--- src/rtl/ahb_two_master_arbiter.sv ---
// Two-master AHB-lite arbiter in front of the AHB-to-APB bridge slave port.
// Default build is two-way round-robin; define ARB_FIXED_PRIO_EN for fixed priority to master 0.
module ahb_two_master_arbiter #(
   parameter int ADDR_W = 32,
   parameter int DATA_W = 32
) (
   input  logic              Hclk,
   input  logic              Hreset,
   input  logic              Hbusreq0,
   input  logic              Hbusreq1,
   input  logic [1:0]        Htrans0,
   input  logic [1:0]        Htrans1,
   input  logic [ADDR_W-1:0] Haddr0,
   input  logic [ADDR_W-1:0] Haddr1,
   input  logic              Hwrite0,
   input  logic              Hwrite1,
   input  logic [DATA_W-1:0] Hwdata0,
   input  logic [DATA_W-1:0] Hwdata1,
   input  logic              Hreadyout,
   output logic              Hgrant0,
   output logic              Hgrant1,
   output logic              Hmaster,
   output logic [1:0]        Htrans,
   output logic [ADDR_W-1:0] Haddr,
   output logic              Hwrite,
   output logic [DATA_W-1:0] Hwdata,
   output logic              Hreadyin
);

   localparam logic [1:0] TRANS_IDLE = 2'b00;

   typedef enum logic {
      OWN0 = 1'b0,
      OWN1 = 1'b1
   } arb_state_e;

   arb_state_e state_q, state_d;
   logic       data_owner_q, data_owner_d;
   logic [1:0] owner_trans;
   logic       owner_req;
   logic       other_req;
   logic       arb_point;

   always_ff @(posedge Hclk or negedge Hreset) begin
      if (!Hreset) begin
         state_q      <= OWN0;
         data_owner_q <= 1'b0;
      end else begin
         state_q      <= state_d;
         data_owner_q <= data_owner_d;
      end
   end

   always_comb begin
      owner_trans  = (state_q == OWN1) ? Htrans1 : Htrans0;
      owner_req    = (state_q == OWN1) ? Hbusreq1 : Hbusreq0;
      other_req    = (state_q == OWN1) ? Hbusreq0 : Hbusreq1;
      // Burst beats and wait states keep the bus locked to the current owner.
      arb_point    = Hreadyout && ((owner_trans == TRANS_IDLE) || !owner_req);
      state_d      = state_q;
      data_owner_d = data_owner_q;

`ifdef ARB_FIXED_PRIO_EN
      if (arb_point) begin
         if (Hbusreq0) begin
            state_d = OWN0;
         end else if (Hbusreq1) begin
            state_d = OWN1;
         end
      end
`else
      if (arb_point && other_req) begin
         state_d = (state_q == OWN0) ? OWN1 : OWN0;
      end
`endif

      // The address phase accepted on this edge becomes the data phase being tracked.
      if (Hreadyout) begin
         data_owner_d = (state_q == OWN1);
      end
   end

   assign Hmaster  = (state_q == OWN1);
   assign Hgrant0  = (state_q == OWN0);
   assign Hgrant1  = (state_q == OWN1);
   assign Htrans   = !Hreset ? TRANS_IDLE : (Hmaster ? Htrans1 : Htrans0);
   assign Haddr    = Hmaster ? Haddr1 : Haddr0;
   assign Hwrite   = Hmaster ? Hwrite1 : Hwrite0;
   assign Hwdata   = data_owner_q ? Hwdata1 : Hwdata0;
   assign Hreadyin = Hreadyout;

endmodule

--- config.mk ---
export PLATFORM = asap7
export DESIGN_NAME = ahb_two_master_arbiter
export DESIGN_NICKNAME = d
export VERILOG_FILES = /design/src/rtl/ahb_two_master_arbiter.sv
export SDC_FILE = /design/constraint.sdc
export NUM_CORES = 1
export LEC_CHECK = 0
export BUFFER_PORTS_ARGS = -buffer_cell BUFx2_ASAP7_75t_R
export CAP_MARGIN = 20
export CORE_MARGIN = 1
export CORE_UTILIZATION = 30
export CORNER = BC
export CTS_CLUSTER_DIAMETER = 40
export DETAILED_ROUTE_END_ITERATION = 8
export PLACE_DENSITY = 0.84
export SKIP_CTS_REPAIR_TIMING = 1
export SYNTH_ARGS = -nofsm -noshare
export SYNTH_HDL_FRONTEND = slang
export SYNTH_SLANG_ARGS = --single-unit
--- constraint.sdc ---
# times in ps, capacitances in fF
create_clock -name Hclk -period 150 [get_ports Hclk]
set_input_delay 30 -clock Hclk [delete_from_list [all_inputs] [get_ports Hclk]]
set_output_delay 30 -clock Hclk [all_outputs]
set_load 5 [all_outputs]
# ---- Yosys cells after proc, flatten, opt, wreduce, memory -nomap -nowiden
# Index checks and enable logic that the tools add are counted.
dict set report word_totals {
  reg_bits 2
  inputBits 139
  output_inout_bits 71
  wordCells 16
}
dict set report op_classes {
  mux 8
  reduce_logical 5
  n_bitwise 1
}
# op count
set op_table {}
lappend op_table {{$mux 32} 2}
lappend op_table {{$mux 1} 4}
lappend op_table {{$mux 2} 2}
lappend op_table {{$logic_and 1x1->1} 2}
lappend op_table {{$logic_not 2->1} 1}
lappend op_table {{$logic_not 1->1} 1}
lappend op_table {{$logic_or 1x1->1} 1}
lappend op_table {{$not 1->1} 1}

# ---- Depth between registers and ports, before layout
# Gate-level depths: netlist (run 1).
dict set report logic_depth {
  ltp_word 5
  ltp_mapped 4
  depth_no_buf 3
}

# ---- Worst setup path before layout (run 1)
# OpenSTA, ideal clock, no wires.
dict set report synth_timing {
  kind {register to output}
  startpoint {register state_q (netlist: Hgrant1)}
  endpoint {output Haddr[23]}
  t_arrival_ps 140.4
  required_time_ps 120.0
  path_stages_with_launch 4
  slack_ps -20.4
  n_path_buf 1
  cell_sequence {DFFASRHQNx1 > INVx2 > BUFx3 > AO21x1}
}
dict set report synth_between {
  elab_chain_cells 1
}
# element line_no
set synth_rtl {}
lappend synth_rtl {{start: declaration} 37} ;# arb_state_e state_q, state_d;
lappend synth_rtl {{start signal: assignment} 49} ;# state_q <= state_d;
lappend synth_rtl {{$mux 32} 87} ;# assign Haddr = Hmaster ? Haddr1 : Haddr0;
lappend synth_rtl {{end: declaration} 24} ;# output logic [ADDR_W-1:0] Haddr,
# Every way passes these cells.

# ---- Worst setup path in the final report (run 1)
dict set report layout_timing {
  startpoint {register state_q (netlist: Hgrant1)}
  endpoint {output Haddr[29]}
}
# The elaborated chain is that of the path after synthesis.

==> results of run 1 <==
-- cell families after synthesis --
group / Yosys count / share of synthesized area
AOI/OAI and AO/OA: 71 / 0.428
and+or+nand+nor: 73 / 0.423
other: 1 / 0.00286
buffers and inverters: 17 / 0.0963
DFF: 2 / 0.0496
-- flip-flops by register name (all words and copies together), names as in the netlist --
signal,count
Hgrant1,1
data_owner_q,1
-- per-layer routing --
layer	wire length [microns]	share of wire	up-vias
M7	0	0	-
M6	0	0	0
M2	252	0.30	1181
M4	100	0.12	143
M3	367	0.44	258
M5	121	0.14	0
M1	-	-	986
-- stage by stage --
| stage | std cells | setup TNS (ps) | cell area (sq um) | power [mW] | hold slack [ps] |
|---|---|---|---|---|---|
| after floorplan | 165 | -592 | 15.8 | 0.480 | 13.1 |
| after global placement | 426 | -473 | 32.9 | 0.712 | 29.8 |
| after detailed placement | 426 | -497 | 32.9 | 0.715 | 29.7 |
| after CTS | 429 | -2331 | 33.1 | 0.755 | 1.45 |
| after global routing | 436 | -2581 | 37.8 | 0.926 | 0.714 |
| final | 436 | -2236 | 37.8 | 0.900 | 1.92 |
-- placed cells by master (no fill, tap or decap) --
| cell type | count |
|---|---|
| AND2x2 | 47 |
| BUFx2 | 159 |
| AND2x4 | 22 |
| INVx4 | 1 |
| DFFASRHQNx1 | 2 |
| TIEHIx1 | 2 |
| OR4x1 | 1 |
| AO21x1 | 36 |
| OA21x2 | 1 |
| INVx2 | 1 |
| NAND3x1 | 1 |
| BUFx3 | 28 |
| OAI21x1 | 1 |
| AO21x2 | 33 |
| BUFx6f | 44 |
| BUFx4f | 3 |
| NAND2x1 | 2 |
-- final cells by class --
type,instances,area share
tie,2,0.00231
clock buffer,3,0.00578
tap,52,0.0401
sequential,2,0.0201
inverter,2,0.00386
multi-input combinational,144,0.383
timing repair buffer,231,0.545
-- where the power goes --
group          leakage, nW  total [mW]  internal [mW]  switching [mW]
clock                0.130      0.0375         0.0261          0.0114
sequential           0.249      0.0244         0.0222         0.00220
combinational         27.1       0.839          0.454           0.385
-- worst max-delay path: stages, from the launching register on --
cell	delay, ps
DFFASRHQNx1	44
BUFx6f	20
BUFx6f	15
AND2x2	16
AO21x2	17
BUFx3	16
-- worst max-delay path by stage --
stage                                   start   endpoint  depth (start not counted)
after global routing      Hgrant1$_DFFE_PN0P_  Haddr[29]                          5
after detailed placement  Hgrant1$_DFFE_PN0P_  Haddr[27]                          5
after CTS                 Hgrant1$_DFFE_PN0P_  Haddr[27]                          5
final                     Hgrant1$_DFFE_PN0P_  Haddr[29]                          5
after global placement    Hgrant1$_DFFE_PN0P_  Haddr[28]                          5
after floorplan           Hgrant1$_DFFE_PN0P_  Haddr[10]                          4
-- synth_stat cells --
master and n:
AO21x1 49, NAND2x1 2, BUFx3 4, AND2x2 69, NAND3x1 1, AO21x2 20, OAI21x1 1, OA21x2 1
TIEHIx1 1, BUFx2 8, OR4x1 1, DFFASRHQNx1 2, INVx2 1, BUFx6f 3, INVx1 1
==> impl_metrics.py, run 1 <==
metrics = {
    "detailed_routing": {
        "route.detailed.drc": 0,
        "drtPass1Iterations": 4,
        "vias_per_cell": 5.89,
        "routed_wl_microns": 841,
        "drtAntennaViolNets": 0,
        "detailedRoute.firstIterationViolations": 22,
        "vias": 2568,
        "post_drt_wl_per_cell_microns": 1.93,
    },
    "floorplanning": {
        "die_area_sq_um": 83.5,
        "cell_row_count": 26,
        "fp.dieH_microns": 9.14,
        "number_of_top_level_pins": 210,
        "core_area_sq_um": 49.7,
        "initial_core_util": 0.308,
        "die_width_microns": 9.14,
    },
    "clock_tree": {
        "cts.clk_slew.worst_paths_ps": 5,
        "ctsRootBufferMaster": "BUFx2",
        "clock_tree_from_tritoncts": "built",
        "cts.path.max_buffers": 2,
        "clock_sink_count": 2,
        "cts_max_level": 1,
        "clk_latency_ps": 24,
        "numCtsBuffers": 3,
    },
    "global_routing": {
        "via_count_of_the_first_global_routing_pass": 2561,
        "global_routing_usage_on_m4": 0.0627,
        "wire_length_of_the_first_global_routing_pass_microns": 1170,
        "gr-max-usage-layer": "M3",
        "grtUsagem3": 0.191,
        "grt_util_all_layers": 0.105,
        "grt_start_max_net_pins": 28,
        "gr-usage-m2": 0.181,
        "grt.overflow.total": 0,
    },
    "sta": {
        "fin_skew_ps": 0.379,
        "report.final.hold_viol_count": 0,
        "relSlewSlack": 0.900,
        "max_clock_freq_mhz": 5410,
        "timing_worst_slew_pin_value_ps": 31.9,
        "setup_violations": 69,
        "rsz0062_at_grt": "true",
        "final_period_minus_worst_setup_slack_ps": 185,
        "layout_worst_path_cycle_share": 1.23,
        "setup_slack_ps": -35.0,
        "slew_violations": 0,
    },
    "synthesis": {
        "avg_cell_area_syn_sq_um": 0.0933,
        "seq_area_frac_synth": 0.0496,
        "instance_count_of_the_mapped_netlist": 164,
        "yosys_reg_bits": 2,
        "post_synth_num_cell_types": 15,
        "mapped_cell_area_sq_um": 15.3,
        "synth_top_cell_by_area": "AND2x2",
        "synth.yosys.warnings": 1,
        "synthDominantCellAreaShare": 0.395,
        "top_area_cells_in_the_synthesized_netlist": "AND2x2 39%, AO21x1 28%, AO21x2 13%",
    },
    "outcome": {
        "failed_checks": "negative setup slack",
        "outcome": "complete, but fails checks",
    },
    "power": {
        "power-per-cell-area_nw_per_um2": 23800,
        "power.leakage_nw": 27.5,
        "ir_worst_vdd_uv": 4020,
    },
    "hold_path": {
        "holdCritPathClass": "in -> async",
    },
    "critical_path": {
        "reg2reg_to": "Hgrant1$_DFFE_PN0P_",
        "element_type_at_the_critical_path_end": "output pin",
        "crit_path_max_fanout": 9,
        "worstSetupStartpointType": "register",
        "timing.setup.critical_path_class": "reg -> out",
        "reg2reg_depth": 4,
        "critPathArrivalTime_ps": 155,
        "reg2reg_slack_ps": 21,
        "r2r_start": "Hgrant1$_DFFE_PN0P_",
        "critPathRequiredTime_ps": 120,
    },
    "finish": {
        "antenna_cells_inserted": 0,
        "fillers": 261,
        "area_of_combinational_cells_with_multiple_inputs_sq_um": 14.5,
        "layout.nets": 525,
        "post_route_cells_drive_above_1_share": 0.883,
        "sequential_cell_area_sq_um": 0.758,
        "area.growth.synth_to_final_pct": 147,
        "finish.utilization": 0.761,
    },
    "placement": {
        "place_congestion": 0.619,
        "hpwlAfterDp_microns": 658,
        "buffer_ports.inserted": 209,
        "dp_worst_setup_slack_ps": -12.3,
    },
    "flow_run": {
        "max_cap_violations": 0,
    },
}
(Power assumes the default switching activity.)
==> run 2, diff against run 1 <==
--- a/config.mk
+++ b/config.mk
@@ -13,7 +13,6 @@
 export CTS_CLUSTER_DIAMETER = 40
 export DETAILED_ROUTE_END_ITERATION = 8
 export PLACE_DENSITY = 0.84
-export SKIP_CTS_REPAIR_TIMING = 1
 export SYNTH_ARGS = -nofsm -noshare
 export SYNTH_HDL_FRONTEND = slang
 export SYNTH_SLANG_ARGS = --single-unit
==> run 2 against run 1 <==
  * Worst setup slack got worse by 0.20 ps
  * Clock skew barely moved
  * Sequential cell count did not move
  * First-iteration DRC count rose by 32%
  * Count of clock-buffer cells in the layout did not move
  * Register-to-register slack got worse by 2 ps
  * Fmax fell by 0.11%
  * Design area rose by 7.7%
  * Sequential share of layout area fell by 0.14 points
  * The flow still finishes with violations (negative setup slack)
  * Total power rose by 9.2%
==> impl_metrics.py, run 2 (same netlist as run 1, synthesis figures left out) <==
metrics = {
    "critical_path": {
        "r2r_start": "Hgrant1$_DFFE_PN0P_",
        "reg2reg_to": "Hgrant1$_DFFE_PN0P_",
        "timing.setup.critical_path_class": "reg -> out",
        "critPathArrivalTime_ps": 155,
        "reg2reg_slack_ps": 19,
        "worstSetupStartpointType": "register",
        "crit_path_max_fanout": 9,
        "element_type_at_the_critical_path_end": "output pin",
        "reg2reg_depth": 4,
        "critPathRequiredTime_ps": 120,
    },
    "power": {
        "pwr-share-seq": 0.025,
        "internal_power_uw": 562,
        "power.leakage_nw": 31.4,
        "power_uw": 983,
        "power-per-cell-area_nw_per_um2": 24100,
        "switching_pwr_uw": 421,
        "logic_pwr_share": 0.937,
        "switching_share": 0.428,
        "ir_worst_vdd_uv": 4530,
        "share_clk_of_total_power": 0.038,
    },
    "floorplanning": {
        "core_area_sq_um": 49.7,
        "initial_core_util": 0.308,
        "cell_row_count": 26,
        "die_area_sq_um": 83.5,
        "fp.dieH_microns": 9.14,
        "die_width_microns": 9.14,
        "number_of_top_level_pins": 210,
    },
    "placement": {
        "buffer_ports.inserted": 209,
        "place_congestion": 0.619,
        "place_area_sq_um": 32.9,
        "dp_worst_setup_slack_ps": -12.3,
        "hpwlAfterDp_microns": 658,
    },
    "detailed_routing": {
        "route.detailed.drc": 0,
        "routed_wl_microns": 895,
        "vias": 2601,
        "vias_per_cell": 5.94,
        "m4RoutedLength_microns": 106,
        "wl_m2_microns": 263,
        "drtPass1Iterations": 4,
        "post_drt_wl_per_cell_microns": 2.04,
        "m3WireLength_microns": 413,
        "detailedRoute.firstIterationViolations": 29,
        "drtAntennaViolNets": 0,
    },
    "finish": {
        "layout.nets": 527,
        "area_of_combinational_cells_with_multiple_inputs_sq_um": 15.8,
        "mostFrequentLayoutCell": "BUFx2",
        "post_route_cells_drive_above_1_share": 0.883,
        "finish.utilization": 0.820,
        "sequential_cell_area_sq_um": 0.758,
        "final_design_area_no_fill_sq_um": 40.7,
        "area.growth.synth_to_final_pct": 166,
        "fillers": 217,
        "antenna_cells_inserted": 0,
        "mostFrequentLayoutCells": "142 x BUFx2, 52 x BUFx6f, 45 x AND2x4, 37 x BUFx3, 36 x AO21x1",
    },
    "hold_path": {
        "holdCritPathClass": "in -> async",
    },
    "sta": {
        "timing_worst_slew_pin_value_ps": 23.3,
        "relSlewSlack": 0.927,
        "setup_slack_ps": -35.2,
        "fin_skew_ps": 0.361,
        "setup_violations": 70,
        "report.final.hold_viol_count": 0,
        "rsz0062_at_grt": "true",
        "fin_hold_ws_ps": 1.86,
        "layout_worst_path_cycle_share": 1.23,
        "slew_violations": 0,
        "final_period_minus_worst_setup_slack_ps": 185,
        "max_clock_freq_mhz": 5400,
    },
    "outcome": {
        "failed_checks": "negative setup slack",
        "outcome": "complete, but fails checks",
    },
    "clock_tree": {
        "clk_latency_ps": 24,
        "ctsRootBufferMaster": "BUFx2",
        "clock_tree_from_tritoncts": "built",
        "numCtsBuffers": 3,
        "cts.clk_slew.worst_paths_ps": 6,
        "clock_sink_count": 2,
        "cts_max_level": 1,
        "cts.path.max_buffers": 2,
    },
    "global_routing": {
        "wire_length_of_the_first_global_routing_pass_microns": 1350,
        "grt_start_max_net_pins": 18,
        "grt.overflow.total": 0,
        "via_count_of_the_first_global_routing_pass": 2744,
        "grt_util_all_layers": 0.125,
    },
    "flow_run": {
        "max_cap_violations": 0,
    },
}
[run 2: cell count changes in the layout (fill, tap and decap cells not counted)]
| cell | before | now |
|---|---|---|
| BUFx3 | 28 | 37 |
| INVx4 | 1 | 2 |
| AND2x2 | 47 | 24 |
| BUFx2 | 159 | 142 |
| BUFx4f | 3 | 1 |
| INVx2 | 1 | 0 |
| AND2x4 | 22 | 45 |
| BUFx12f | 0 | 4 |
| BUFx6f | 44 | 52 |
[run 2: how the worst max path moves through the flow]
| stage | cells after the start | to | start |
|---|---|---|---|
| finish | 5 | Haddr[24] | Hgrant1$_DFFE_PN0P_ |
| floorplan | 4 | Haddr[10] | Hgrant1$_DFFE_PN0P_ |
| detailed placement | 5 | Haddr[27] | Hgrant1$_DFFE_PN0P_ |
| CTS | 5 | Haddr[18] | Hgrant1$_DFFE_PN0P_ |
| global placement | 5 | Haddr[28] | Hgrant1$_DFFE_PN0P_ |
| global route | 5 | Haddr[24] | Hgrant1$_DFFE_PN0P_ |
[run 2: power by group through the flow]
stage | Combinational, mW | Clock [mW] | Sequential (mW)
finish | 0.921 | 0.0378 | 0.0242
global placement | 0.687 | 0 | 0.0250
global route | 0.943 | 0.0403 | 0.0245
floorplan | 0.451 | 0 | 0.0291
detailed placement | 0.690 | 0 | 0.0250
CTS | 0.865 | 0.0384 | 0.0243
[run 2: area by class of cell]
class	count	area share
Tie cell	2	0.00215
Multi-Input combinational cell	144	0.389
Timing Repair Buffer	233	0.543
Inverter	2	0.00430
Tap cell	52	0.0372
Sequential cell	2	0.0186
Clock buffer	3	0.00537
[run 2: metal layers]
layer,up-vias,GRT usage,share of wire
M7,-,0,0
M2,1199,0.208,0.29
M3,268,0.246,0.46
M4,144,0.0661,0.12
M6,0,0,0
M1,990,-,-
M5,0,0.0911,0.13
[run 2: what timing repair did]
action / 4_1_cts / 5_1_grt
gates cloned: 5 / 3
resized for setup: 182 / 39
pin swaps: 19 / 21
hold buffers: 0 / 0
setup buffers: 1 / 0
setup endpoints to repair: 69 / 70
[run 2: critical path, cell delays in order, from the launching register on]
cell	delay, ps
DFFASRHQNx1	43
BUFx6f	19
BUFx6f	15
AND2x2	16
AO21x2	19
BUFx6f	14
[run 2: through the flow]
stage / TNS [ps] / std cells
2_1_floorplan: -592 / 165
3_3_place_gp: -473 / 426
3_5_place_dp: -497 / 426
4_1_cts: -2049 / 435
5_1_grt: -2482 / 438
6_report: -2153 / 438
